File: config.mk
export PLATFORM = asap7
export DESIGN_NAME = mux_scan_sequencer_flat
export DESIGN_NICKNAME = d
export VERILOG_FILES = /design/src/rtl/mux_scan_pkg.sv /design/src/rtl/mux_scan_sequencer_if.sv /design/src/rtl/mux_scan_sequencer_timer.sv /design/src/rtl/mux_scan_sequencer.sv /design/src/flat_wrapper.sv
export SDC_FILE = /design/constraint.sdc
export NUM_CORES = 1
export LEC_CHECK = 0
export ABC_AREA = 1
export BUFFER_PORTS_ARGS = -buffer_cell BUFx2_ASAP7_75t_R
export CAP_MARGIN = 0
export CORE_ASPECT_RATIO = 0.9
export CORE_MARGIN = 1
export CORE_UTILIZATION = 40
export CORNER = BC
export CTS_CLUSTER_SIZE = 16
export DETAILED_ROUTE_END_ITERATION = 8
export PLACE_DENSITY = 0.6
export SLEW_MARGIN = 30
export SYNTH_ARGS = -nofsm -noshare
export SYNTH_HDL_FRONTEND = slang
export SYNTH_SLANG_ARGS = --single-unit
File: constraint.sdc
# times in ps, capacitances in fF
create_clock -name Clock_In -period 260 [get_ports Clock_In]
set_input_delay 52 -clock Clock_In [delete_from_list [all_inputs] [get_ports Clock_In]]
set_output_delay 52 -clock Clock_In [all_outputs]
set_load 0.5 [all_outputs]
File: src/rtl/mux_scan_pkg.sv
// Shared definitions for the mux scan sequencer.
//   - State encodings of the scan FSM (2'd3 is unused and recovers to IDLE).
//   - Width of the settle counter.
package mux_scan_pkg;

    localparam logic [1:0] IDLE_ENC = 2'd0;
    localparam logic [1:0] SCAN_ENC = 2'd1;
    localparam logic [1:0] HOLD_ENC = 2'd2;

    typedef enum logic [1:0] {
        IDLE = IDLE_ENC,
        SCAN = SCAN_ENC,
        HOLD = HOLD_ENC
    } state_e;

    localparam int SETTLE_W = 4;

endpackage

File: src/rtl/mux_scan_sequencer_if.sv
// Bundle of the sequencer's control, mux and word-handshake signals.
//   master : the sequencer (drives mux select/enable, busy and the word).
//   slave  : the environment (drives start/abort, mux data and ready).
interface mux_scan_sequencer_if #(
    parameter int SEL_WIDTH    = 5,
    parameter int NUM_CHANNELS = 32
);
    logic                    Start_In;
    logic                    Abort_In;
    logic                    Mux_Data_In;
    logic                    Mux_Enable_Out;
    logic [SEL_WIDTH-1:0]    Mux_Select_Out;
    logic                    Busy_Out;
    logic                    Word_Valid_Out;
    logic                    Word_Ready_In;
    logic [NUM_CHANNELS-1:0] Word_Data_Out;

    modport master (
        input  Start_In, Abort_In, Mux_Data_In, Word_Ready_In,
        output Mux_Enable_Out, Mux_Select_Out, Busy_Out, Word_Valid_Out, Word_Data_Out
    );

    modport slave (
        output Start_In, Abort_In, Mux_Data_In, Word_Ready_In,
        input  Mux_Enable_Out, Mux_Select_Out, Busy_Out, Word_Valid_Out, Word_Data_Out
    );
endinterface

File: src/rtl/mux_scan_sequencer_timer.sv
// Settle counter for the scan sequencer.
//   clk           : clock, rising edge
//   rst           : synchronous active-high reset
//   clear         : hold the count at 0 (asserted whenever no scan is running)
//   settle_cycles : extra cycles to wait between a select change and its sample
//   sample_stb    : one-cycle strobe, high when the current channel must be sampled
module mux_scan_timer
    import mux_scan_pkg::*;
(
    input  logic                clk,
    input  logic                rst,
    input  logic                clear,
    input  logic [SETTLE_W-1:0] settle_cycles,
    output logic                sample_stb
);

    logic [SETTLE_W-1:0] cnt_q;
    logic [SETTLE_W-1:0] cnt_d;

    // Strobe when the count reaches the settle time; the count restarts after each strobe.
    always_comb begin
        sample_stb = 1'b0;
        cnt_d      = cnt_q;
        if (clear) begin
            cnt_d = '0;
        end else if (cnt_q == settle_cycles) begin
            sample_stb = 1'b1;
            cnt_d      = '0;
        end else begin
            cnt_d = cnt_q + {{(SETTLE_W-1){1'b0}}, 1'b1};
        end
    end

    // Count register.
    always_ff @(posedge clk) begin
        if (rst) begin
            cnt_q <= '0;
        end else begin
            cnt_q <= cnt_d;
        end
    end

endmodule

File: src/rtl/mux_scan_sequencer.sv
// Scan sequencer for a 32:1 data mux.
//   Clock_In / Reset_In : clock and synchronous active-high reset
//   bus (master)        : Start/Abort control, mux Select/Enable/Data,
//                         Busy, and the Word valid/ready/data handshake.
// Steps the mux select through all channels, samples each one after the
// settle time, and presents the assembled word until the consumer takes it.
module mux_scan_sequencer
    import mux_scan_pkg::*;
#(
    parameter int SEL_WIDTH     = 5,
    parameter int NUM_CHANNELS  = 32,
    parameter int SETTLE_CYCLES = 1
) (
    input  logic                  Clock_In,
    input  logic                  Reset_In,
    mux_scan_sequencer_if.master  bus
);

    localparam logic [SEL_WIDTH-1:0] LAST_SEL = SEL_WIDTH'(NUM_CHANNELS - 1);

    state_e                  state_q, state_d;
    logic [SEL_WIDTH-1:0]    sel_q, sel_d;
    logic                    en_q, en_d;
    logic                    busy_q, busy_d;
    logic                    valid_q, valid_d;
    logic [NUM_CHANNELS-1:0] scratch_q, scratch_d;
    logic [NUM_CHANNELS-1:0] word_q, word_d;
    logic                    sample_stb_s;
    logic                    enter_scan_s;

    // The settle counter only runs while scanning, so it is at 0 on scan entry.
    mux_scan_timer u_timer (
        .clk           (Clock_In),
        .rst           (Reset_In),
        .clear         (state_q != SCAN),
        .settle_cycles (SETTLE_W'(SETTLE_CYCLES)),
        .sample_stb    (sample_stb_s)
    );

    // Next-state, select stepping, sample capture and word hand-off.
    always_comb begin
        state_d      = state_q;
        sel_d        = sel_q;
        en_d         = en_q;
        valid_d      = valid_q;
        scratch_d    = scratch_q;
        word_d       = word_q;
        enter_scan_s = 1'b0;

        case (state_q)
            IDLE: begin
                if (bus.Start_In) begin
                    enter_scan_s = 1'b1;
                end else begin
                    state_d = IDLE;
                end
            end
            SCAN: begin
                // Abort takes priority over a sample or completion on the same edge.
                if (bus.Abort_In) begin
                    state_d   = IDLE;
                    en_d      = 1'b0;
                    sel_d     = '0;
                    scratch_d = '0;
                end else if (sample_stb_s) begin
                    for (int i = 0; i < NUM_CHANNELS; i++) begin
                        if (sel_q == i[SEL_WIDTH-1:0]) begin
                            scratch_d[i] = bus.Mux_Data_In;
                        end else begin
                            scratch_d[i] = scratch_q[i];
                        end
                    end
                    if (sel_q == LAST_SEL) begin
                        word_d  = scratch_d;
                        valid_d = 1'b1;
                        en_d    = 1'b0;
                        sel_d   = '0;
                        state_d = HOLD;
                    end else begin
                        sel_d = sel_q + {{(SEL_WIDTH-1){1'b0}}, 1'b1};
                    end
                end else begin
                    state_d = SCAN;
                end
            end
            HOLD: begin
                if (bus.Word_Ready_In) begin
                    valid_d = 1'b0;
                    if (bus.Start_In) begin
                        enter_scan_s = 1'b1;
                    end else begin
                        state_d = IDLE;
                    end
                end else begin
                    state_d = HOLD;
                end
            end
            default: begin
                // Unused encoding behaves as IDLE.
                if (bus.Start_In) begin
                    enter_scan_s = 1'b1;
                end else begin
                    state_d = IDLE;
                end
            end
        endcase

        if (enter_scan_s) begin
            state_d   = SCAN;
            sel_d     = '0;
            en_d      = 1'b1;
            scratch_d = '0;
        end else begin
            state_d = state_d;
        end

        busy_d = (state_d == SCAN);
    end

    // State and output registers.
    always_ff @(posedge Clock_In) begin
        if (Reset_In) begin
            state_q   <= IDLE;
            sel_q     <= '0;
            en_q      <= 1'b0;
            busy_q    <= 1'b0;
            valid_q   <= 1'b0;
            scratch_q <= '0;
            word_q    <= '0;
        end else begin
            state_q   <= state_d;
            sel_q     <= sel_d;
            en_q      <= en_d;
            busy_q    <= busy_d;
            valid_q   <= valid_d;
            scratch_q <= scratch_d;
            word_q    <= word_d;
        end
    end

    assign bus.Mux_Enable_Out = en_q;
    assign bus.Mux_Select_Out = sel_q;
    assign bus.Busy_Out       = busy_q;
    assign bus.Word_Valid_Out = valid_q;
    assign bus.Word_Data_Out  = word_q;

endmodule

File: src/flat_wrapper.sv
// flat-port wrapper written by rule: the top's interface ports become plain ports
module mux_scan_sequencer_flat import mux_scan_pkg::*;
#(
    parameter int SEL_WIDTH     = 5,
    parameter int NUM_CHANNELS  = 32,
    parameter int SETTLE_CYCLES = 1
)
  (Clock_In, Reset_In, bus_Start_In, bus_Abort_In, bus_Mux_Data_In, bus_Word_Ready_In, bus_Mux_Enable_Out, bus_Mux_Select_Out, bus_Busy_Out, bus_Word_Valid_Out, bus_Word_Data_Out);
  mux_scan_sequencer_if #(.SEL_WIDTH(SEL_WIDTH), .NUM_CHANNELS(NUM_CHANNELS)) bus_i ();
  input  logic Clock_In;
  input  logic Reset_In;
  input wire logic [$bits(bus_i.Start_In)-1:0] bus_Start_In;
  input wire logic [$bits(bus_i.Abort_In)-1:0] bus_Abort_In;
  input wire logic [$bits(bus_i.Mux_Data_In)-1:0] bus_Mux_Data_In;
  input wire logic [$bits(bus_i.Word_Ready_In)-1:0] bus_Word_Ready_In;
  output wire logic [$bits(bus_i.Mux_Enable_Out)-1:0] bus_Mux_Enable_Out;
  output wire logic [$bits(bus_i.Mux_Select_Out)-1:0] bus_Mux_Select_Out;
  output wire logic [$bits(bus_i.Busy_Out)-1:0] bus_Busy_Out;
  output wire logic [$bits(bus_i.Word_Valid_Out)-1:0] bus_Word_Valid_Out;
  output wire logic [$bits(bus_i.Word_Data_Out)-1:0] bus_Word_Data_Out;
  assign bus_i.Start_In = bus_Start_In;
  assign bus_i.Abort_In = bus_Abort_In;
  assign bus_i.Mux_Data_In = bus_Mux_Data_In;
  assign bus_i.Word_Ready_In = bus_Word_Ready_In;
  assign bus_Mux_Enable_Out = bus_i.Mux_Enable_Out;
  assign bus_Mux_Select_Out = bus_i.Mux_Select_Out;
  assign bus_Busy_Out = bus_i.Busy_Out;
  assign bus_Word_Valid_Out = bus_i.Word_Valid_Out;
  assign bus_Word_Data_Out = bus_i.Word_Data_Out;
  mux_scan_sequencer #(.SEL_WIDTH(SEL_WIDTH), .NUM_CHANNELS(NUM_CHANNELS), .SETTLE_CYCLES(SETTLE_CYCLES)) u_core (.Clock_In(Clock_In), .Reset_In(Reset_In), .bus(bus_i));
endmodule
# --- Word level (Yosys, flattened, before mapping) ---
# Cells that the tools add are included.
totals:
  register_bits: 78
  in_bits: 6
op_classes:
  n_eq_ne: 40
  bitwise_logic: 1
  addsub: 2
  reduce_logical: 12
  n_mux: 59
ops:
  columns: ["operator", "count"]
  rows:
  - ["$eq 5x5->1 const B", 16]
  - ["$mux 32", 2]
  - ["$mux 1", 45]
  - ["$eq 5x4->1 const B", 8]
  - ["$eq 5x3->1 const B", 4]
  - ["$mux 5", 3]
  - ["$mux 2", 6]
  - ["$eq 5x2->1 const B", 2]
  - ["$ne 2x1->1 const B", 3]
  - ["$reduce_bool 2->1", 3]
  - ["$reduce_bool 3->1", 2]
  - ["$add 5x1->5 const B", 1]
  - ["$eq 5x1->1 const B", 1]
  - ["$logic_not 5->1", 1]
  - ["$reduce_and 5->1", 1]
  - ["$add 4x1->4 const B", 1]
  - ["$eq 2x1->1 const B", 2]
  - ["$eq 4x1->1 const B", 1]
  - ["$ne 2x2->1 const B", 2]
  - ["$pmux 1 s2", 2]
  - ["$pmux 2 s2", 1]
  - ["$reduce_and 4->1", 1]
  - ["$reduce_and 3->1", 1]
  - ["$reduce_or 3->1", 1]
  - ["other kinds (4)", 4]

# --- Longest topological paths before layout ---
# Gate-level depths: netlist of run 1.
depth:
  ltp_word: 8
  depth_mapped: 10
  ltp_nobuf: 8

# --- Hierarchy ---
# Synthesis of run 1 repeated with hierarchy kept, for this count alone.
unflattened:
  cells_unflattened: 620
  hier_area_um2: 76.385
by_module_without_submodules:
  columns: ["mod", "n_inst", "cells_each", "area_per_inst_um2", "seq_area_each_um2"]
  rows:
  - ["mux_scan_sequencer", 1, 596, 72.769, 20.995]
  - ["mux_scan_timer", 1, 24, 3.616, 1.166]

# --- Least setup slack after synthesis of run 1 ---
# OpenSTA, ideal clock, no wires.
synth_path:
  path_type: "input -> register"
  startpoint: "in Reset_In"
  endpoint: "reg u_core.word_q[20] (netlist: u_core.bus.Word_Data_Out[20])"
  path_slack_ps: 65.6
  setup_ps: 14.6
  cell_stages: 6
  arrival_time_ps: 179.8
  path_cell_list: "BUFx2 -> INVx1 -> BUFx2 -> BUFx3 -> OAI21x1 -> AOI21x1"
synth_lines:
  columns: ["element", "line", "text"]
  rows:
  - ["start: declaration", "flat_wrapper.sv:11", "input logic Reset_In;"]
  - ["end signal: assignment", "mux_scan_sequencer.sv:137", "word_q <= word_d;"]
  - ["end: declaration", "mux_scan_sequencer.sv:27", "logic [NUM_CHANNELS-1:0] word_q, word_d;"]

# --- Final worst setup path of run 1 ---
layout_path:
  startpoint: "reg u_core.u_timer.cnt_q[0]"
  endpoint: "reg u_core.scratch_q[10]"
layout_between:
  elab_chain_len: 5
layout_rtl:
  columns: ["element", "line", "text"]
  rows:
  - ["start: declaration", "mux_scan_sequencer_timer.sv:17", "logic [SETTLE_W-1:0] cnt_q;"]
  - ["start signal: assignment", "mux_scan_sequencer_timer.sv:39", "cnt_q <= cnt_d;"]
  - ["$eq 4x1->1", "mux_scan_sequencer_timer.sv:26", "end else if (cnt_q == settle_cycles) begin"]
  - ["$mux 1", "mux_scan_sequencer_timer.sv:26", null]
  - ["$mux 1", "mux_scan_sequencer_timer.sv:24", "if (clear) begin"]
  - ["$reduce_bool 2->1 (no line)", null, null]
  - ["$reduce_and 2->1 (no line)", null, null]
  - ["end signal: assignment", "mux_scan_sequencer.sv:136", "scratch_q <= scratch_d;"]
  - ["end: declaration", "mux_scan_sequencer.sv:26", "logic [NUM_CHANNELS-1:0] scratch_q, scratch_d;"]
# No other way between the ends.
# A chain may end at the register's enable or synchronous reset.

==> key figures, run 1 <==
Yosys
  – Most common cell in the netlist: AOI21x1
  – Mapped Nets: between 500 and 600
  – Synthesized instance count: roughly 520
  – FFs w/ async S/R, synth: 0
  – Simple-gate portion of the synthesized area: 0.268
  – Post-synth top area share: 0.343
  – Yosys reg bits: between 70 and 80
  – Cell taking the most area after synthesis: DFFHQNx1
  – Most instantiated cells after synthesis: AOI21x1 (87), DFFHQNx1 (76), OAI21x1 (66)
  – Ranking of synthesized cells by area: DFFHQNx1 (34%), AOI21x1 (16%), OAI21x1 (12%)
  – XOR/XNOR Fraction of Synth Area: 0.00496
  – Mapped Area: roughly 65 µm²
  – Synth warn: 1
  – Compound-Gate Fraction of Synth Area: 0.290
  – Average cell area after synthesis: between 0.1 and 0.15 µm²
  – Ys flop type: DFFHQNx1
  – Post-synthesis sequential area ratio: 0.343
  – Synth cell types: 28
  – Adder-cell area share of the yosys netlist: 0
  – Largest family of logic cells by synthesized area: compound AO/OA/AOI/OAI gates

Timing
  – Worst Tran Pin Value: about 85 ps
  – Slew Limit Fails: 0
  – Fin crit share: 0.837
  – Achievable Freq: about 4.6 GHz
  – Final min period: 218 ps
  – Hold Slack: roughly 19 ps
  – Final Skew: between 3 and 4 ps
  – Final setup vio count: 0
  – Final Hold Viols: 0
  – Slack of the critical path: 42.4 ps
  – Rel. slew slack: 0.735
  – Setup repair after global routing missed its margin: false
  – Setup Total Neg Slack: 0 ps

Drt
  – DR WL M3: between 500 and 600 µm
  – Initial DRC Count: 74
  – WL per Instance: 1.86 µm
  – Vias: approximately 4200
  – Residual DRC: 0
  – Routed WL: about 1.2 mm
  – Remaining antenna violation count after routing: 0
  – M2 WL: between 500 and 600 µm
  – M4 Wirelength: 77 µm
  – Vias per cell: 6.49
  – 1st-pass router iterations: 4

Worst setup path
  – Worst r2r dst: u_core.scratch_q[10]
  – Crit-path max FO: 21
  – Critical Path RT: approximately 300 ps
  – Worst R2R Start: u_core.u_timer.cnt_q[0]
  – Worst r2r path cells: 8
  – CP arrival: approximately 250 ps
  – Setup crit start kind: flip-flop
  – Critical path class: reg -> reg
  – Reg2Reg Setup Slack: 42 ps
  – CP Capture Type: flip-flop

Clock network
  – Post-CTS Setup Bufs: 0
  – Clock Path Buffers: 2
  – Post-CTS sizing: 0
  – CTS clk-pin slew, worst paths: roughly 18 ps
  – Clk root buf: BUFx4
  – Max H-tree Level: 3
  – CTS tree: done
  – Num CTS Buffers: 9
  – Clock Sinks: 76
  – CTS Hold Buffers Added: 0
  – Worst-Skew Late Latency: approximately 48 ps

Placement
  – Buffers added on ports: 45
  – Placed instance area: between 60 and 70 µm²
  – Final GP Congestion: ~0.54
  – Detailed placement HPWL: around 910 µm
  – Dpl ws: 43.4 ps

Die
  – Die width: 15.4 µm
  – Die Span Y: ~14 µm
  – Initial Util: 0.408
  – Area of the die: about 220 µm²
  – Core box area: around 160 µm²
  – FP Rows: 44
  – Top Ports: between 40 and 50

Worst hold path
  – Worst Hold Path Cells: 2
  – Hold_sp: Reset_In
  – Min-Delay Path Class: in -> reg
  – Worst Hold End: u_core.bus.Mux_Enable_Out

Pwr
  – Power Density: between 10000 and 15000 nW/µm²
  – Tot Pwr: 826 µW
  – Pleak: roughly 0.045 µW
  – Peak supply drop: roughly 3 mV

Finish
  – Final nets: about 560
  – Fillers: 847
  – Area of the multi-input gates: around 36 µm²
  – Register area: ~22 µm²
  – Share of layout cells above drive strength 1: 0.233
  – Diodes inserted: 0
  – Post-synthesis to final-layout area growth: 9.72%
  – Design area: 70.9 µm²

Global route
  – First-pass GRT wire length: slightly above 2 mm
  – Total track usage: 0.0733
  – Vias in the first global route: ~4000
  – Largest net degree at the start of global routing: 31
  – Total global routing overflow: 0

Job
  – Max Cap Viol: 0

Outcome
  – Status: completed
==> sequential cells by signal (all words and copies together) (netlist names) <==
name                       count
u_core.scratch_q              31
u_core.bus.Mux_Enable_Out      1
u_core.bus.Busy_Out            1
u_core.state_q                 1
u_core.bus.Mux_Select_Out      5
u_core.bus.Word_Data_Out      32
u_core.bus.Word_Valid_Out      1
u_core.u_timer.cnt_q           4
==> logic make-up after synthesis <==
| family | after synthesis |
|---|---|
| and+or+nand+nor | 185 |
| AOI/OAI and AO/OA | 160 |
| buffers and inverters | 98 |
| DFF | 76 |
| xor gates and xnor gates | 2 |
==> layout make-up <==
type,instances,area share
Multi-Input combinational cell,347,0.513
Sequential cell,76,0.313
Timing Repair Buffer,60,0.0705
Inverter,64,0.0407
Tap cell,88,0.0362
Clock buffer,14,0.0255
Clock inverter,2,0.00206
==> placed cells by master (no fill, tap or decap), types with 7 or more instances in the layout <==
cell       n
BUFx3      8
OAI21x1   66
DFFHQNx1  76
NAND2x1   41
BUFx2     46
OR2x2     25
AND3x1    21
NAND3x1    8
AOI21x1   87
INVx1     59
BUFx4      9
AND2x2    12
NOR2x1    65
BUFx6f     7
==> routing by layer <==
metal  part of all wire  track usage
M7                    0            0
M6                    0            0
M5                0.021       0.0182
M4                0.063       0.0273
M3                 0.47        0.142
M2                 0.44        0.169
==> how the worst max path moves through the flow <==
stage / slack [ps] / to / from
floorplan: 66 / u_core.bus.Word_Data_Out[20] / Reset_In
global placement: 47 / u_core.bus.Word_Data_Out[9] / u_core.bus.Mux_Select_Out[2]
detailed placement: 43 / u_core.bus.Word_Data_Out[10] / u_core.bus.Mux_Select_Out[2]
CTS: 45 / u_core.scratch_q[18] / u_core.u_timer.cnt_q[0]
global route: 34 / u_core.scratch_q[10] / u_core.u_timer.cnt_q[0]
finish: 42 / u_core.scratch_q[10] / u_core.u_timer.cnt_q[0]
==> report_power, final <==
group	internal (µW)	switching [µW]	leakage (µW)	total (µW)
Sequential	440	1.12	0.0125	441
Combinational	11.3	34.6	0.0305	45.9
Clock	178	162	0.00160	340
Total	629	197	0.0446	826
==> critical path: stages, from the launching register on <==
cell	delay [ps]
DFFHQNx1	48
INVx1	10
NAND2x1	12
NOR2x1	20
NAND2x1	23
NAND2x1	27
BUFx6f	25
OR2x2	23
AOI21x1	8
==> per-stage QoR <==
| step | cells | utilization |
|---|---|---|
| floorplan | 521 | - |
| global placement | 635 | 0.435 |
| detailed placement | 635 | 0.435 |
| CTS | 651 | 0.448 |
| global route | 651 | 0.448 |
| finish | 651 | 0.448 |
Power figures use the tool's default switching activity.
==> inputs of run 2 (changes only) <==
--- a/config.mk
+++ b/config.mk
@@ -14,7 +14,7 @@
 export CORNER = BC
 export CTS_CLUSTER_SIZE = 16
 export DETAILED_ROUTE_END_ITERATION = 8
-export PLACE_DENSITY = 0.6
+export PLACE_DENSITY = 0.63
 export SLEW_MARGIN = 30
 export SYNTH_ARGS = -nofsm -noshare
 export SYNTH_HDL_FRONTEND = slang
==> constraint.sdc (replaced) <==
# times in ps, capacitances in fF
create_clock -name Clock_In -period 200 [get_ports Clock_In]
set_input_delay 40 -clock Clock_In [delete_from_list [all_inputs] [get_ports Clock_In]]
set_output_delay 40 -clock Clock_In [all_outputs]
set_load 0.5 [all_outputs]
==> run 2 against run 1 <==
Critical path type is now reg -> out; worst hold slack worse by 4.0 ps; wire length is 4.3% higher; via count grew 3.5%; clock-buffer cell count rose by 1; largest power group unchanged; sequential share of layout area fell by 0.82 points; setup slack worse by 36 ps; clock power is 37% higher; highest routed layer unchanged.
==> key figures, run 2 (synthesis results as in run 1) <==
Outcome
  – Status: completed

Worst setup path
  – Critical Path RT: 160 ps
  – Critical path class: reg -> out
  – Setup crit start kind: flip-flop
  – CP Capture Type: primary output
  – Crit-path max FO: 21
  – CP arrival: roughly 150 ps

Drt
  – Vias per cell: about 6.6
  – Routed WL: 1.27 mm
  – DR WL M3: between 500 and 600 µm
  – Initial DRC Count: between 70 and 80
  – 1st-pass router iterations: 2
  – Vias: ~4400
  – M2 WL: ~570 µm
  – WL per Instance: between 1.5 and 2 µm
  – Remaining antenna violation count after routing: 0
  – M4 Wirelength: roughly 80 µm
  – Residual DRC: 0

Clock network
  – Worst-Skew Late Latency: between 40 and 50 ps
  – CTS tree: done
  – Clk root buf: BUFx4
  – CTS clk-pin slew, worst paths: around 18 ps
  – CTS Hold Buffers Added: 0
  – Clock Path Buffers: 2
  – Num CTS Buffers: 9
  – Max H-tree Level: 3
  – Clock Sinks: 76

Timing
  – Final Hold Viols: 0
  – Final Skew: 2.79 ps
  – Setup Total Neg Slack: 0 ps
  – Final setup vio count: 0
  – Setup repair after global routing missed its margin: false
  – Final min period: between 150 and 200 ps
  – Rel. slew slack: 0.755
  – Achievable Freq: a little over 5 GHz
  – Worst Tran Pin Value: 78.4 ps
  – Slew Limit Fails: 0
  – Fin crit share: 0.966

Placement
  – Final GP Congestion: between 0.5 and 0.6
  – Detailed placement HPWL: 933 µm
  – Buffers added on ports: 45

Finish
  – Layout Utilization: 0.460
  – Most common cell after layout, fill and taps aside: AOI21x1
  – Fillers: ~820
  – Area of the multi-input gates: about 36 µm²
  – Final nets: ~580
  – Commonest cells after routing, fill and taps aside: AOI21x1 (87), DFFHQNx1 (75), OAI21x1 (66)
  – Diodes inserted: 0
  – Post-synthesis to final-layout area growth: 12.7%
  – Max reg flops: 32
  – Register area: 22.2 µm²
  – Share of layout cells above drive strength 1: 0.255

Pwr
  – Pleak: between 0.04 and 0.05 µW
  – Peak supply drop: between 6 and 7 mV
  – Power Density: between 15000 and 20000 nW/µm²

Global route
  – Vias in the first global route: between 4000 and 5000
  – Total track usage: 0.0759
  – Total global routing overflow: 0
  – First-pass GRT wire length: 2.07 mm
  – Largest net degree at the start of global routing: 31

Die
  – Top Ports: 46
  – FP Rows: 44
  – Die width: 15.4 µm
  – Die Span Y: between 10 and 15 µm
  – Initial Util: 0.408
  – Area of the die: between 200 and 250 µm²
  – Core box area: between 150 and 200 µm²

Job
  – Max Cap Viol: 0

Worst hold path
  – Min-Delay Path Class: in -> reg
-- run 2: changes by cell type in the layout (fill, tap and decap cells not counted), moves of 2 or more --
| cell | change |
|---|---|
| BUFx6f | +3 |
| BUFx24 | +2 |
| BUFx12 | -2 |
| BUFx4f | +3 |
| BUFx3 | +10 |
-- run 2: path summary, 6_finish.rpt --
path                                                   start                         to  slack [ps]  cells after the start
worst max register to register       u_core.u_timer.cnt_q[1]       u_core.scratch_q[30]           9                      7
worst min-delay path                                Reset_In  u_core.bus.Mux_Enable_Out          15                      3
worst min register to register     u_core.bus.Word_Valid_Out  u_core.bus.Word_Valid_Out          45                      1
worst max-delay path            u_core.bus.Mux_Select_Out[4]      bus_Mux_Select_Out[4]           7                      3
-- run 2: through the flow --
stage,worst slack (ps),hold slack [ps],instance area (µm²),power [µW],std cells
after floorplan,6.29,42.6,64.6,645,521
after global placement,14.7,44.8,70.5,661,647
after detailed placement,12.8,44.7,70.5,662,647
after CTS,2.59,13.5,72.7,1110,664
after global routing,0.784,13.1,72.9,1130,665
final,6.83,14.8,72.9,1110,665
-- run 2: metal layers --
layer	GRT usage	share of wire	vias up
M3	0.141	0.46	171
M4	0.0248	0.063	29
M7	0	0	-
M6	0	0	0
M5	0.0218	0.026	0
M1	-	-	1773
M2	0.182	0.45	2402
-- run 2: area by class of cell --
cell class / instances / area share
clock buffer: 15 / 0.0282
clock inverter: 1 / 0.00100
multi-input combinational: 347 / 0.499
inverter: 64 / 0.0398
sequential: 76 / 0.304
timing repair buffer: 74 / 0.0926
tap: 88 / 0.0352
-- run 2: power by group --
| group | internal, µW | switching, µW |
|---|---|---|
| Sequential | 572 | 1.10 |
| Clock | 257 | 209 |
| Combinational | 19.5 | 46.6 |
| Total | 849 | 256 |
-- run 2: worst max-delay path, stage by stage (launching register included) --
cell	delay [ps]
DFFHQNx2	44
INVx1	12
BUFx6f	20
BUFx2	20
-- run 2: what timing repair did --
item,4_1_cts,5_1_grt
pin swaps,0,0
setup endpoints to repair,1,4
setup buffers,1,1
hold endpoints to repair,0,0
gates resized for setup,2,3
==> inputs of run 3 (changes only) <==
--- a/config.mk
+++ b/config.mk
@@ -9,7 +9,7 @@
 export BUFFER_PORTS_ARGS = -buffer_cell BUFx2_ASAP7_75t_R
 export CAP_MARGIN = 0
 export CORE_ASPECT_RATIO = 0.9
-export CORE_MARGIN = 1
+export CORE_MARGIN = 2
 export CORE_UTILIZATION = 40
 export CORNER = BC
 export CTS_CLUSTER_SIZE = 16
==> run 3 against run 2 <==
Register-to-register slack worse by 7 ps; critical path type is now reg -> reg; largest cell class unchanged; power shrank 2.6%; global-route usage is 1.7 points lower; sequential share of layout area is 0.12 points higher.
==> key figures, run 3 (synthesis results as in run 1) <==
Drt
  – M2 WL: between 500 and 600 µm
  – 1st-pass router iterations: 3
  – DR WL M3: around 610 µm
  – Vias per cell: between 6 and 7
  – Routed WL: between 1 and 1.5 mm
  – Residual DRC: 0
  – Remaining antenna violation count after routing: 0
  – WL per Instance: 1.96 µm
  – Initial DRC Count: 68
  – Vias: 4380
  – M4 Wirelength: 109 µm

Timing
  – Final Hold Viols: 0
  – Slack of the critical path: between 1.5 and 2 ps
  – Worst Tran Pin Value: between 70 and 80 ps
  – Final min period: between 150 and 200 ps
  – Final setup vio count: 0
  – Rel. slew slack: 0.759
  – Achievable Freq: 5.04 GHz
  – Slew Limit Fails: 0
  – Final Skew: a little over 3 ps
  – Setup Total Neg Slack: 0 ps
  – Setup repair after global routing missed its margin: false
  – Fin crit share: 0.992

Die
  – Die width: 17.4 µm
  – Area of the die: 279 µm²
  – Initial Util: 0.408
  – Core box area: between 150 and 200 µm²
  – FP Rows: 44
  – Die Span Y: approximately 16 µm
  – Top Ports: 46

Global route
  – Total global routing overflow: 0
  – Vias in the first global route: 4105
  – Largest net degree at the start of global routing: 29
  – First-pass GRT wire length: approximately 2.1 mm
  – Total track usage: 0.0585

Clock network
  – CTS clk-pin slew, worst paths: 18 ps
  – Worst-Skew Late Latency: between 40 and 50 ps
  – CTS tree: done
  – CTS Hold Buffers Added: 0
  – Clk root buf: BUFx4
  – Num CTS Buffers: 9
  – Clock Sinks: 76
  – Max H-tree Level: 3
  – Clock Path Buffers: 2

Worst setup path
  – WP depth: 8
  – Reg2Reg Setup Slack: between 1.5 and 2 ps
  – CP endpoint: u_core.scratch_q[30]
  – CP startpoint: u_core.bus.Busy_Out
  – Setup crit start kind: flip-flop
  – CP Capture Type: flip-flop
  – Crit-path max FO: 27
  – Critical Path Most Common Cell: NAND2x1
  – CP arrival: around 240 ps
  – Cell family with most CP delay: simple AND/OR/NAND/NOR gates
  – Buffers and inverters on the worst path: 3
  – Worst R2R Start: u_core.bus.Busy_Out
  – CP Cell Sequence: INVx2 > NAND2x1 > INVx1 > NAND2x1 > NAND2x1 > BUFx6f > OR2x2 > AOI21x1
  – Worst r2r dst: u_core.scratch_q[30]
  – Slowest CP cell: DFFHQNx1
  – Worst r2r path cells: 8
  – Critical Path Max Stage Delay: 45 ps
  – Critical path class: reg -> reg
  – Critical Path RT: around 240 ps

Finish
  – Post-synthesis to final-layout area growth: 12.2%
  – Commonest cells after routing, fill and taps aside: AOI21x1 (87), DFFHQNx1 (76), OAI21x1 (66)
  – Max reg flops: 32
  – Final nets: between 500 and 600
  – Fin cells: around 670
  – Diodes inserted: 0
  – Share of layout cells above drive strength 1: 0.257
  – Most common cell after layout, fill and taps aside: AOI21x1
  – Design area: ~73 µm²

Placement
  – Final GP Congestion: about 0.55
  – Post-Place Cells: about 650
  – Placed instance area: about 70 µm²
  – Detailed placement HPWL: 979 µm
  – Dpl ws: about 12 ps
  – Buffers added on ports: 45

Pwr
  – Peak supply drop: between 4 and 5 mV
  – Tot Pwr: about 1100 µW
  – Pleak: around 0.047 µW
  – Power Density: ~15000 nW/µm²

Outcome
  – Status: completed

Worst hold path
  – Min-Delay Path Class: in -> reg

Job
  – Max Cap Viol: 0
[run 3: changes by cell type in the layout (fill, tap and decap cells not counted)]
cell | before | now
BUFx3 | 18 | 23
BUFx4f | 4 | 1
BUFx12 | 1 | 3
BUFx24 | 2 | 0
BUFx2 | 45 | 46
BUFx6f | 10 | 9
DFFHQNx1 | 75 | 76
DFFHQNx2 | 1 | 0
INVx3 | 2 | 3
[run 3: worst reg2reg max path: stages (launching register included)]
cell      delay (ps)
DFFHQNx1          45
INVx2              8
NAND2x1           15
INVx1             19
NAND2x1           18
NAND2x1           14
BUFx6f            20
OR2x2             40
AOI21x1            8
[run 3: power by group]
part           switching (µW)  leakage, µW  internal (µW)  total (µW)
clock                     209      0.00160            231         440
sequential               1.05       0.0125            572         573
combinational            46.4       0.0330           16.5        62.9
[run 3: layout make-up]
type / count / area [µm²]
timing repair buffer: 77 / 6.60
clock buffer: 14 / 1.81
sequential: 76 / 22.2
inverter: 64 / 2.90
clock inverter: 2 / 0.146
fill: 800 / 85.9
multi-input combinational: 347 / 36.3
tap: 88 / 2.57
[run 3: worst min path at each step]
stage	from	endpoint	depth (start not counted)	slack (ps)
after floorplan	u_core.bus.Word_Valid_Out	u_core.bus.Word_Valid_Out	1	43
after CTS	Reset_In	u_core.bus.Mux_Enable_Out	2	5
after detailed placement	u_core.bus.Word_Valid_Out	u_core.bus.Word_Valid_Out	1	46
after global routing	Reset_In	u_core.bus.Mux_Enable_Out	2	5
after global placement	u_core.bus.Word_Valid_Out	u_core.bus.Word_Valid_Out	1	44
final	Reset_In	u_core.bus.Mux_Enable_Out	2	7
[run 3: metal layers]
layer / global-route usage / part of all wire / up-vias
M4: 0.0242 / 0.083 / 32
M2: 0.139 / 0.43 / 2384
M3: 0.111 / 0.47 / 185
M1: - / - / 1779
M7: 0 / 0 / -
M5: 0.0110 / 0.018 / 0
M6: 0 / 0 / 0
[run 3: through the flow]
step | utilization | hold slack [ps]
2_1_floorplan | - | 42.6
3_3_place_gp | 0.444 | 44.1
3_5_place_dp | 0.444 | 45.5
4_1_cts | 0.456 | 5.23
5_1_grt | 0.458 | 4.98
6_report | 0.458 | 7.50
[run 3: what timing repair did]
action                                  in CTS  in global routing
gates cloned                                 0                  0
setup buffers                                0                  3
endpoints found under the setup margin       1                  3
pin swaps                                    0                  0
gates resized for setup                      1                  0
